--- src/rtl/pixel_alu_pipe.sv ---
// pixel_alu_pipe: two-stage valid/ready per-pixel ALU (invert, pseudo-colour, threshold,
// clamp, saturating brightness) with per-pixel captured configuration and an output counter.
module pixel_alu_pipe #(
    parameter int CH_W   = 4,
    parameter int NUM_CH = 3,
    parameter int CNT_W  = 16
) (
    input  logic                     clk,
    input  logic                     rst,
    input  logic                     in_valid,
    output logic                     in_ready,
    input  logic [NUM_CH*CH_W-1:0]   pixel_in,
    input  logic [2:0]               func,
    input  logic [CH_W-1:0]          thresh,
    input  logic [NUM_CH*CH_W-1:0]   max,
    input  logic [NUM_CH*CH_W-1:0]   min,
    input  logic [CH_W:0]            offset,
    output logic                     out_valid,
    input  logic                     out_ready,
    output logic [NUM_CH*CH_W-1:0]   pixel_out,
    input  logic                     cnt_clr,
    output logic [CNT_W-1:0]         out_cnt
);
    localparam int PW = NUM_CH * CH_W;
    localparam logic [CH_W-1:0] ONES = '1;

    logic            r_s1_valid, r_s2_valid;
    logic [PW-1:0]   r_s1_pix, r_s1_max, r_s1_min, r_s2_pix;
    logic [2:0]      r_s1_func;
    logic [CH_W-1:0] r_s1_thresh;
    logic [CH_W:0]   r_s1_off;
    logic [CNT_W-1:0] r_cnt;
    logic            w_s1_ready, w_s2_ready;
    logic [PW-1:0]   w_res;
    logic [3:0]      w_g;
    logic [2:0]      w_pc_mask;

    assign w_s2_ready = !r_s2_valid | out_ready;
    assign w_s1_ready = !r_s1_valid | w_s2_ready;
    assign in_ready   = w_s1_ready;
    assign out_valid  = r_s2_valid;
    assign pixel_out  = r_s2_pix;
    assign out_cnt    = r_cnt;

    // Pseudo-colour bands on the top nibble of green: which of ch0..ch2 light up
    assign w_g       = r_s1_pix[2*CH_W-1 -: 4];
    assign w_pc_mask = (w_g <= 4'd2)  ? 3'b000 :
                       (w_g <= 4'd4)  ? 3'b001 :
                       (w_g <= 4'd9)  ? 3'b010 :
                       (w_g <= 4'd13) ? 3'b100 : 3'b111;

    for (genvar k = 0; k < NUM_CH; k++) begin : g_ch
        logic [CH_W-1:0] w_c, w_mn, w_mx, w_pc, w_bright;
        logic [CH_W+1:0] w_sum;
        assign w_c  = r_s1_pix[k*CH_W +: CH_W];
        assign w_mn = r_s1_min[k*CH_W +: CH_W];
        assign w_mx = r_s1_max[k*CH_W +: CH_W];
        // Zero-extended channel plus sign-extended offset; bit CH_W+1 is the sign
        assign w_sum    = {2'b00, w_c} + {r_s1_off[CH_W], r_s1_off};
        assign w_bright = w_sum[CH_W+1] ? '0 : w_sum[CH_W] ? ONES : w_sum[CH_W-1:0];
        if (k < 3) begin : g_pc
            assign w_pc = {CH_W{w_pc_mask[k]}};
        end else begin : g_npc
            assign w_pc = '0;
        end
        assign w_res[k*CH_W +: CH_W] =
            (r_s1_func == 3'd0) ? ~w_c :
            (r_s1_func == 3'd1) ? w_pc :
            (r_s1_func == 3'd3) ? ((w_c > r_s1_thresh) ? ONES : '0) :
            (r_s1_func == 3'd4) ? ((w_c < w_mn) ? w_mn : (w_c > w_mx) ? w_mx : w_c) :
            (r_s1_func == 3'd5) ? w_bright : w_c;
    end

    always_ff @(posedge clk or posedge rst) begin
        if (rst) begin
            r_s1_valid  <= 1'b0;
            r_s2_valid  <= 1'b0;
            r_s1_pix    <= '0;
            r_s1_max    <= '0;
            r_s1_min    <= '0;
            r_s1_func   <= '0;
            r_s1_thresh <= '0;
            r_s1_off    <= '0;
            r_s2_pix    <= '0;
            r_cnt       <= '0;
        end else begin
            if (w_s1_ready) r_s1_valid <= in_valid;
            if (in_valid && w_s1_ready) begin
                r_s1_pix    <= pixel_in;
                r_s1_func   <= func;
                r_s1_thresh <= thresh;
                r_s1_max    <= max;
                r_s1_min    <= min;
                r_s1_off    <= offset;
            end
            if (w_s2_ready) r_s2_valid <= r_s1_valid;
            if (r_s1_valid && w_s2_ready) r_s2_pix <= w_res;
            if (cnt_clr) r_cnt <= '0;
            else if (r_s2_valid && out_ready) r_cnt <= r_cnt + CNT_W'(1);
        end
    end
endmodule

--- config.mk ---
export PLATFORM = asap7
export DESIGN_NAME = pixel_alu_pipe
export DESIGN_NICKNAME = d
export VERILOG_FILES = /design/src/rtl/pixel_alu_pipe.sv
export SDC_FILE = /design/constraint.sdc
export NUM_CORES = 1
export LEC_CHECK = 0
export BUFFER_PORTS_ARGS = -buffer_cell BUFx2_ASAP7_75t_R
export CAP_MARGIN = 5
export CORE_UTILIZATION = 40
export CORNER = TC
export CTS_CLUSTER_DIAMETER = 30
export DETAILED_ROUTE_END_ITERATION = 12
export MAX_ROUTING_LAYER = M5
export SYNTH_ARGS = -nofsm -noshare
export SYNTH_HDL_FRONTEND = slang
export SYNTH_SLANG_ARGS = --single-unit
--- constraint.sdc ---
# times in ps, capacitances in fF
create_clock -name clk -period 850 [get_ports clk]
set_input_delay 255 -clock clk [delete_from_list [all_inputs] [get_ports clk]]
set_output_delay 255 -clock clk [all_outputs]
set_load 5 [all_outputs]
; Word-level counts from Yosys, hierarchy flattened
; Index checks and enable logic that the tools add are counted.
[word_totals]
reg_bits = 78
inputBits = 53
out_inout_bits = 30
word_cells = 79
[op_classes]
n_addsub = 4
order_cmp = 13
n_eq_ne = 4
mux = 36
bitwise_logic = 5
n_reduce_logical = 7
[ops]
columns = cell, n
row1 = 4-bit two-way mux, 30
row2 = 16-bit two-way mux, 2
row3 = 4-bit > comparator, 6
row4 = 5-bit by 5-bit adder with 6-bit output, 3
row5 = 16-bit by 1-bit adder with 16-bit output (second input constant), 1
row6 = 4-bit < comparator, 3
row7 = 4-bit NOT, 3
row8 = 3-bit two-way mux, 3
row9 = 4-bit less-or-equal comparator (second input constant), 2
row10 = 3-bit equality test (second input constant), 2
row11 = 4-bit by 2-bit less-or-equal comparator with 1-bit output (second input constant), 1
row12 = 4-bit by 3-bit less-or-equal comparator with 1-bit output (second input constant), 1
row13 = 3-bit by 1-bit equality test with 1-bit output (second input constant), 1
row14 = 3-bit by 2-bit equality test with 1-bit output (second input constant), 1
row15 = 1-bit logical AND, 3
row16 = 3-bit logical NOT, 1
row17 = 1-bit logical NOT, 2
row18 = 2-bit two-way mux, 1
row19 = 1-bit OR, 2
row20 = 2-bit nonzero test, 1

; Depth between registers and ports, before layout
; Gate-level depths: netlist (run 1).
[logic_depth]
depth_word = 8
ltp_mapped = 11
ltp_nobuf = 10

; Least setup slack after synthesis (run 1)
; OpenSTA, ideal clock, no wires.
[synth_path]
kind = input to output
from = in out_ready
to = out in_ready
arrival_time_ps = 364.9
required_ps = 595.0
path_slack_ps = 230.1
stages = 3
path_buffers = 2
cell_sequence = OR3x1 > BUFx2 > BUFx2
[synth_via]
elab_chain_len = 2
[synth_rtl]
columns = item, line_no
row1 = from (decl), 19  ; input logic out_ready,
row2 = 1-bit OR, 38  ; assign w_s2_ready = !r_s2_valid | out_ready;
row3 = 1-bit OR, 39  ; assign w_s1_ready = !r_s1_valid | w_s2_ready;
row4 = to (decl), 11  ; output logic in_ready,
; No other way between the ends.

; Final worst setup path (run 1)
; Same ends and word-level chain as after synthesis.

==> results.tsv, run 1 <==
stage	metric	value	unit
global_route	GR Util M3	16.9	%
global_route	largest net degree at the start of global routing	41	
detailed_routing	Routed wire per std cell	2.15	um
worst_setup_path	Startpoint Class	input port	
timing	Setup violations, final	0	
synthesis	Mapped Cells	592	
clocking	Root Driver	BUFx4	
placed_design	Port Buffers	82	
timing	Final Critical Period	606	ps
timing	setup TNS	0	ps
worst_setup_path	FF-to-FF setup slack	410	ps
synthesis	Post-synth ARST share	100	%
detailed_routing	Remaining DRCs	0	
clocking	clk buf depth	2	
status	status	completed	
layout	final net count	795	
timing	Hold WS	68.0	ps
floorplanning	I/O pin cnt	83	
synthesis	Yosys top cell area share	37.7	%
placed_design	placed wire-length estimate	1380	um
timing	RSZ-0062 raised after global routing	false	
floorplanning	core area	192	sq um
global_route	vias in the first global route	5667	
clocking	clock latency on the worst-skew pair	65	ps
pwr	Pwr per Cell Area	4050	nW/um^2
pwr	maximum vdd drop	1.02	mV
detailed_routing	remaining antenna violation count	0	
layout	Diodes inserted	0	
layout	most common cell after layout, fill and taps aside	OA21x2	
placed_design	Placed Area	88.9	sq um
clocking	CTS tree	built	
min_path	Hold Path Origin	pixel_out[8]$_DFFE_PP0P_	
worst_setup_path	worst path required time	595	ps
timing	worst slew pin tran	189	ps
synthesis	largest area contributor in the netlist	DFFASRHQNx1	
worst_setup_path	CP Launch Point	out_ready	
timing	period utilization	71.3	%
global_route	first-pass GRT wire length	2870	um
timing	Max-slew headroom	40.8	%
synthesis	synth top area cells	DFFASRHQNx1 38%, OA21x2 11%, AO21x1 8.0%	
worst_setup_path	reg2reg end	pixel_out[7]$_DFFE_PP0P_	
detailed_routing	Vias/cell	7.03	
floorplanning	die height	16.0	um
clocking	Post-CTS Setup Bufs	0	
synthesis	Synth cell types	39	
placed_design	routability congestion estimate	0.605	
layout	layout cell share with drive strength beyond 1	37.7	%
layout	final instance area	90.6	sq um
layout	non-filler cells, final	843	
global_route	gr ovfl total	0	
worst_setup_path	CP arrival	351	ps
timing	Max Slew Vio Count	0	
detailed_routing	Detailed Route Iter0 Violations	137	
synthesis	warnings from Yosys	1	
global_route	M2 Use GR	19.6	%
clocking	clock slew at reported path FFs	25	ps
clocking	Post-CTS Hold Buffers	0	
placed_design	dpl ws	242	ps
detailed_routing	DRT Pass-1 Iters	4	
layout	most frequent cells in the layout	85 x OA21x2, 83 x BUFx2, 78 x DFFASRHQNx1, 78 x TIEHIx1, 75 x INVx1	
clocking	CTS sink count	78	
flow_run	Max-cap violations	0	
synthesis	#FFs+latches synth	78	
floorplanning	chip width	16.0	um
floorplanning	FP Rows	51	
layout	Fillers	1048	
global_route	GR Util All Layers	11.2	%
detailed_routing	DRT Wirelength	1810	um
synthesis	Mean Syn Cell Area	0.132	sq um
detailed_routing	via count	5925	
global_route	GR Util M4	2.95	%
synthesis	register area share after synthesis	37.7	%
timing	Fmax	1.65	GHz
synthesis	dominant synthesized flop cell	DFFASRHQNx1	
floorplanning	die area	256	sq um
floorplanning	Starting Density	40.8	%
placed_design	dpl cells	827	
worst_setup_path	R2R depth	9	
timing	Hold Vio Cnt, Final	0	
pwr	leakage	61.2	nW
layout	Area Overhead vs Synth	15.6	%
global_route	busiest grt layer	M2	
timing	Worst Clk Skew	3.68	ps
worst_setup_path	CP Class	in2out	
synthesis	area of the mapped netlist	78.4	sq um
worst_setup_path	Critical Path Sink	in_ready	
clocking	CTS resizes	0	
worst_setup_path	Worst R2R Start	r_s1_pix[5]$_DFFE_PP0P_	
clocking	H-Tree Depth	3	
clocking	total clock buffers created by CTS	9	
worst_setup_path	crit end category	primary output	
timing	PnR worst setup slack	244	ps
min_path	hold crit path type	reg2reg	
worst_setup_path	worst-path maximum fanout	5	
==> worst min path at each step <==
stage	cells after the start	slack [ps]	endpoint
after floorplan	1	61	out_valid$_DFFE_PP0P_
after global placement	2	69	pixel_out[8]$_DFFE_PP0P_
after detailed placement	2	70	pixel_out[8]$_DFFE_PP0P_
after CTS	2	69	pixel_out[8]$_DFFE_PP0P_
after global routing	2	71	pixel_out[11]$_DFFE_PP0P_
final	2	68	pixel_out[8]$_DFFE_PP0P_
==> cell usage after synthesis, types with 9 or more instances <==
| master | number |
|---|---|
| BUFx2 | 29 |
| AO21x1 | 72 |
| AND3x1 | 19 |
| DFFASRHQNx1 | 78 |
| OR3x1 | 24 |
| INVx1 | 76 |
| OR2x2 | 12 |
| OAI21x1 | 13 |
| MAJx2 | 9 |
| NAND2x1 | 42 |
| AND2x2 | 28 |
| OA211x2 | 14 |
| OA21x2 | 85 |
| XNOR2x2 | 13 |
==> critical path: stages <==
cell,delay [ps]
BUFx2,23
OR3x1,38
BUFx2,32
==> state kept, by name, summed over array words and instances, names as in the netlist, 3 cells and up <==
signal,flops
out_cnt,16
r_s1_pix,12
r_s1_thresh,4
r_s1_min,12
r_s1_func,3
pixel_out,12
r_s1_max,12
r_s1_off,5
==> layer usage <==
metal | wire length, um | part of all wire [%]
M2 | 703 | 39
M3 | 872 | 48
M4 | 170 | 9.4
M5 | 65 | 3.6
M6 | 0 | 0
M7 | 0 | 0
==> power by group <==
part	switching [mW]	internal, mW	leakage [nW]
sequential	0.0210	0.109	13.7
combinational	0.0833	0.0825	45.4
clock	0.0406	0.0314	2.10
==> cells by family (layout without fill, tap and decap cells) <==
logic type / Yosys count / after routing / synth area share [%]
AOI/OAI and AO/OA: 228 / 228 / 31.8
and+or+nand+nor: 150 / 150 / 17.3
buffers and inverters: 105 / 177 / 6.94
DFF: 78 / 78 / 37.7
adders and majority gates: 15 / 15 / 3.07
xor gates and xnor gates: 15 / 15 / 3.09
other: 1 / 78 / 0.0558
==> area by class of cell <==
| class | instances | area (sq um) | share of cell area, % |
|---|---|---|---|
| Tie cell | 78 | 3.41 | 3.77 |
| Sequential cell | 78 | 29.6 | 32.6 |
| Tap cell | 102 | 2.97 | 3.28 |
| Inverter | 76 | 3.34 | 3.68 |
| Clock inverter | 4 | 0.350 | 0.386 |
| Timing Repair Buffer | 85 | 6.30 | 6.95 |
| Clock buffer | 12 | 1.37 | 1.51 |
| Multi-Input combinational cell | 408 | 43.3 | 47.8 |
==> per-stage QoR <==
step	utilization [%]	power (mW)
global route	47.2	0.381
global placement	46.3	0.296
detailed placement	46.3	0.298
finish	47.2	0.367
floorplan	-	0.273
CTS	47.2	0.369
Power figures use the tool's default switching activity.
==> run 2: changes to the inputs <==
- clock period: 850 -> 500 ps (I/O delays scaled with it)
==> run 2 against run 1 <==
Effect of this change: sequential cell count is the same; sequential share of layout area shrank 0.14 points; combinational power grew 70%; first-iteration DRC count shrank 23%; cell area grew 0.42%; final cell count grew 0.12%; power grew 73%; clock power grew 86%; worst setup slack lost 180 ps; highest routed layer unchanged.
==> results.tsv, run 2 (synthesis gave the netlist of run 1 again) <==
stage	metric	value	unit
clocking	clock slew at reported path FFs	25	ps
placed_design	placed wire-length estimate	1360	um
global_route	GR Util M3	15.7	%
detailed_routing	via count	6006	
floorplanning	die area	256	sq um
min_path	hold crit path type	reg2reg	
global_route	GR Util M4	2.37	%
clocking	clk buf depth	2	
status	status	completed	
layout	register area	29.6	sq um
worst_setup_path	Startpoint Class	flop	
clocking	Post-CTS Setup Bufs	0	
worst_setup_path	CP Class	reg2reg	
clocking	CTS resizes	0	
global_route	first-pass GRT wire length	2820	um
timing	Setup violations, final	0	
floorplanning	FP Rows	51	
worst_setup_path	crit end category	flop	
detailed_routing	Routed wire per std cell	2.12	um
placed_design	routability congestion estimate	0.634	
pwr	leakage	61.8	nW
worst_setup_path	delay-heaviest family, CP	adder cells	
placed_design	Port Buffers	82	
layout	multi-input gate area in the final layout	43.3	sq um
layout	most common cell after layout, fill and taps aside	OA21x2	
pwr	Pwr per Cell Area	6990	nW/um^2
clocking	CTS sink count	78	
timing	period utilization	86.8	%
worst_setup_path	worst path required time	560	ps
global_route	GR Util All Layers	11.1	%
global_route	gr ovfl total	0	
floorplanning	die height	16.0	um
layout	most frequent cells in the layout	85 x OA21x2, 82 x BUFx2, 78 x DFFASRHQNx1, 78 x TIEHIx1, 75 x INVx1	
flow_run	Max-cap violations	0	
timing	Worst Clk Skew	4.11	ps
clocking	clock latency on the worst-skew pair	65	ps
floorplanning	I/O pin cnt	83	
layout	max reg flops	16	
clocking	total clock buffers created by CTS	9	
detailed_routing	Remaining DRCs	0	
detailed_routing	remaining antenna violation count	0	
global_route	largest net degree at the start of global routing	60	
timing	Fmax	2.30	GHz
worst_setup_path	WP buf/inv	1	
detailed_routing	Detailed Route Iter0 Violations	106	
timing	Hold WS	68.6	ps
worst_setup_path	worst-path maximum fanout	10	
layout	Area Overhead vs Synth	16.1	%
clocking	CTS tree	built	
timing	worst slew pin tran	157	ps
timing	Final Critical Period	434	ps
pwr	maximum vdd drop	1.55	mV
timing	Max-slew headroom	50.9	%
worst_setup_path	CP arrival	494	ps
floorplanning	core area	192	sq um
global_route	busiest grt layer	M2	
detailed_routing	DRT Pass-1 Iters	4	
clocking	Root Driver	BUFx4	
worst_setup_path	critical path, cell by cell	INVx1 -> FAx1 -> FAx1 -> XNOR2x2 -> XNOR2x2 -> MAJx2 -> OA211x2 -> OR4x1 -> OA211x2	
worst_setup_path	Worst path max stage delay	85	ps
global_route	vias in the first global route	5522	
layout	Fillers	1046	
layout	final net count	796	
timing	Hold Vio Cnt, Final	0	
timing	setup TNS	0	ps
timing	Max Slew Vio Count	0	
layout	Diodes inserted	0	
global_route	M2 Use GR	20.9	%
worst_setup_path	Slowest-stage cell, CP	DFFASRHQNx1	
clocking	Post-CTS Hold Buffers	0	
timing	RSZ-0062 raised after global routing	false	
clocking	H-Tree Depth	3	
floorplanning	Starting Density	40.8	%
layout	layout cell share with drive strength beyond 1	37.7	%
floorplanning	chip width	16.0	um
detailed_routing	Vias/cell	7.12	
detailed_routing	DRT Wirelength	1790	um
-- run 2: cell types whose count changed in the layout (fill, tap and decap cells not counted) --
cell and delta:
BUFx8 +1, BUFx6f +1, INVx5 +1, BUFx10 +1, INVx4 -2, BUFx2 -1
-- run 2: layout make-up --
class                   instances  area share [%]
repair buffers                 86            7.08
inverters                      76            3.67
well taps                     102            3.27
clock inverters                 3           0.304
clock buffers                  13            1.84
flip-flops and latches         78            32.5
multi-input cells             408            47.6
tie cells                      78            3.75
-- run 2: stage by stage --
step	util [%]	instances	total power, mW	worst slack [ps]	cell area, sq um
final	47.4	844	0.636	66.1	91.0
after global routing	47.4	844	0.660	53.2	91.0
after CTS	47.4	844	0.639	68.4	91.0
after detailed placement	46.4	828	0.506	39.1	89.0
after global placement	46.4	828	0.504	44.2	89.0
after floorplan	-	669	0.464	81.4	81.7
-- run 2: layer usage --
layer	share of wire (%)	wire, um	vias to the layer above
M4	8.8	158	68
M5	3.7	66	0
M2	41	742	3341
M3	46	823	338
M7	0	0	-
M6	0	0	0
M1	-	-	2259
-- run 2: path summary, 6_finish.rpt --
check | from | end | slack (ps) | depth (start not counted)
max in group asynchronous | rst | pixel_out[1]$_DFFE_PP0P_ | 270 | 3
min in group asynchronous | rst | r_s1_pix[9]$_DFFE_PP0P_ | 118 | 2
setup / recovery | r_s1_pix[5]$_DFFE_PP0P_ | pixel_out[7]$_DFFE_PP0P_ | 66 | 9
hold reg to reg | pixel_out[11]$_DFFE_PP0P_ | pixel_out[11]$_DFFE_PP0P_ | 69 | 2
setup reg to reg | r_s1_pix[5]$_DFFE_PP0P_ | pixel_out[7]$_DFFE_PP0P_ | 66 | 9
hold / removal | pixel_out[11]$_DFFE_PP0P_ | pixel_out[11]$_DFFE_PP0P_ | 69 | 2
-- run 2: tightest hold or removal path, cell delays in order, from the launching register on --
cell and delay (ps):
DFFASRHQNx1 55, INVx1 10, AO21x1 21
-- run 2: power breakdown --
| part | switching (mW) | internal [mW] | total (mW) |
|---|---|---|---|
| clock | 0.0684 | 0.0657 | 0.134 |
| sequential | 0.0357 | 0.185 | 0.220 |
| combinational | 0.141 | 0.140 | 0.282 |
| total | 0.245 | 0.391 | 0.636 |
==> run 3: changes to the inputs <==
--- a/config.mk
+++ b/config.mk
@@ -13,4 +13,5 @@
 export DETAILED_ROUTE_END_ITERATION = 12
 export MAX_ROUTING_LAYER = M5
+export PLACE_DENSITY = 0.67
 export SYNTH_ARGS = -nofsm -noshare
 export SYNTH_HDL_FRONTEND = slang
==> constraint.sdc (replaced) <==
# times in ps, capacitances in fF
create_clock -name clk -period 500 [get_ports clk]
set_input_delay 25 -clock clk [delete_from_list [all_inputs] [get_ports clk]]
set_output_delay 25 -clock clk [all_outputs]
set_load 5 [all_outputs]
==> run 3 against run 2 <==
Effect of this change: final cell count increased by 12%; register-to-register slack improved by 4 ps; first-iteration DRC count up 40%; worst hold slack got worse by 64 ps; maximum frequency increased by 0.91%; clock power rose by 5%; count of clock-buffer cells in the layout grew 2; global-route usage is 0.51 points higher; combinational power up 5%; sequential share of layout area fell by 2.4 points; critical endpoint unchanged; largest cell class unchanged.
==> results.tsv, run 3 (synthesis gave the netlist of run 1 again) <==
stage	metric	value	unit
status	status	completed	
layout	utilization after layout	51.2	%
placed_design	placed wire-length estimate	1360	um
floorplanning	die height	16.0	um
floorplanning	die area	256	sq um
pwr	sw frac	37.4	%
worst_setup_path	reg2reg end	pixel_out[7]$_DFFE_PP0P_	
global_route	first-pass GRT wire length	3020	um
global_route	M2 Use GR	20.9	%
clocking	H-Tree Depth	3	
clocking	clock latency on the worst-skew pair	65	ps
floorplanning	chip width	16.0	um
placed_design	Port Buffers	82	
worst_setup_path	worst path required time	560	ps
worst_setup_path	CP arrival	490	ps
timing	Final Critical Period	430	ps
pwr	combinational share of power	45.1	%
timing	PnR worst setup slack	70.0	ps
detailed_routing	remaining antenna violation count	0	
worst_setup_path	Worst R2R Start	r_s1_pix[5]$_DFFE_PP0P_	
global_route	busiest grt layer	M2	
global_route	gr ovfl total	0	
layout	final net count	896	
global_route	GR Util M4	1.63	%
pwr	Clk pwr share	21.5	%
layout	Diodes inserted	0	
timing	period utilization	86.0	%
clocking	CTS tree	built	
timing	Setup violations, final	0	
clocking	CTS sink count	78	
clocking	Root Driver	BUFx4	
clocking	Post-CTS Setup Bufs	0	
layout	most frequent cells in the layout	182 x BUFx2, 85 x OA21x2, 78 x DFFASRHQNx1, 78 x TIEHIx1, 75 x INVx1	
timing	setup TNS	0	ps
layout	layout cell share with drive strength beyond 1	45.1	%
clocking	total clock buffers created by CTS	9	
detailed_routing	Remaining DRCs	0	
pwr	Flop pwr share	33.4	%
detailed_routing	Vias/cell	6.76	
pwr	maximum vdd drop	1.71	mV
detailed_routing	via count	6383	
worst_setup_path	R2R depth	9	
timing	worst slew pin tran	251	ps
pwr	Pwr per Cell Area	6690	nW/um^2
detailed_routing	Routed wire per std cell	1.96	um
placed_design	routability congestion estimate	0.615	
worst_setup_path	CP Class	reg2reg	
worst_setup_path	worst-path maximum fanout	10	
floorplanning	FP Rows	51	
floorplanning	Starting Density	40.8	%
timing	Hold WS	4.76	ps
worst_setup_path	CP Launch Point	r_s1_pix[5]$_DFFE_PP0P_	
worst_setup_path	Critical Path Sink	pixel_out[7]$_DFFE_PP0P_	
pwr	leakage	68.7	nW
clocking	clock slew at reported path FFs	24	ps
pwr	net switching power	246	uW
timing	Fmax	2.33	GHz
detailed_routing	Detailed Route Iter0 Violations	148	
placed_design	Placed Area	88.9	sq um
layout	final instance area	98.3	sq um
floorplanning	core area	192	sq um
worst_setup_path	Startpoint Class	flop	
layout	most common cell after layout, fill and taps aside	BUFx2	
pwr	Int Pwr	411	uW
detailed_routing	DRT Pass-1 Iters	4	
global_route	vias in the first global route	6108	
clocking	Post-CTS Hold Buffers	100	
layout	Fillers	994	
layout	max reg flops	16	
global_route	GR Util M3	18.1	%
timing	Worst Clk Skew	4.38	ps
timing	Hold Vio Cnt, Final	0	
clocking	clk buf depth	2	
global_route	GR Util All Layers	11.6	%
min_path	hold crit path type	in2async	
layout	Area Overhead vs Synth	25.5	%
detailed_routing	DRT Wirelength	1850	um
timing	Max-slew headroom	21.4	%
flow_run	Max-cap violations	0	
timing	RSZ-0062 raised after global routing	false	
floorplanning	I/O pin cnt	83	
timing	Max Slew Vio Count	0	
clocking	CTS resizes	0	
placed_design	dpl ws	77.5	ps
worst_setup_path	crit end category	flop	
global_route	largest net degree at the start of global routing	54	
worst_setup_path	FF-to-FF setup slack	70	ps
## run 3: cell count changes in the layout (fill, tap and decap cells not counted)
cell | previous run | this run
BUFx8 | 2 | 4
INVx5 | 2 | 0
BUFx3 | 2 | 4
BUFx2 | 82 | 182
BUFx6f | 2 | 0
## run 3: worst max-delay path, stage by stage (launching register included)
cell	delay, ps
DFFASRHQNx1	83
INVx1	58
FAx1	43
FAx1	37
XNOR2x2	36
XNOR2x2	35
MAJx2	27
OA211x2	31
OR4x1	37
OA211x2	37
## run 3: layout make-up
class | count | area [sq um] | share of cell area (%)
clock buffer | 15 | 2.03 | 2.06
clock inverter | 1 | 0.0729 | 0.0742
inverter | 76 | 3.34 | 3.40
multi-input combinational | 408 | 43.3 | 44.0
sequential | 78 | 29.6 | 30.1
tap | 102 | 2.97 | 3.03
tie | 78 | 3.41 | 3.47
timing repair buffer | 186 | 13.6 | 13.9
## run 3: per-stage QoR
stage | power, mW | std cells
finish | 0.657 | 944
global route | 0.681 | 944
floorplan | 0.464 | 669
detailed placement | 0.506 | 828
CTS | 0.658 | 944
global placement | 0.503 | 828
## run 3: worst min path at each step
stage | start | endpoint | cells past startpoint
CTS | func[2] | r_s1_func[2]$_DFFE_PP0P_ | 4
finish | rst | out_cnt[13]$_DFFE_PP0P_ | 2
floorplan | out_ready | out_valid$_DFFE_PP0P_ | 1
global route | func[2] | r_s1_func[2]$_DFFE_PP0P_ | 4
global placement | cnt_clr | out_cnt[0]$_DFFE_PP0P_ | 2
detailed placement | cnt_clr | out_cnt[0]$_DFFE_PP0P_ | 2
## run 3: routing by layer
layer  vias to the layer above  routed length (um)
M7                           -                   0
M6                           0                   0
M5                           0                  54
M4                          58                 168
M3                         382                 930
M2                        3484                 700
M1                        2459                   -
## run 3: power by group through the flow
stage,sequential (mW),combinational [mW],clock (mW)
2_1_floorplan,0.211,0.252,0
3_3_place_gp,0.223,0.279,0
3_5_place_dp,0.224,0.282,0
4_1_cts,0.220,0.295,0.143
5_1_grt,0.222,0.310,0.149
6_report,0.220,0.296,0.141
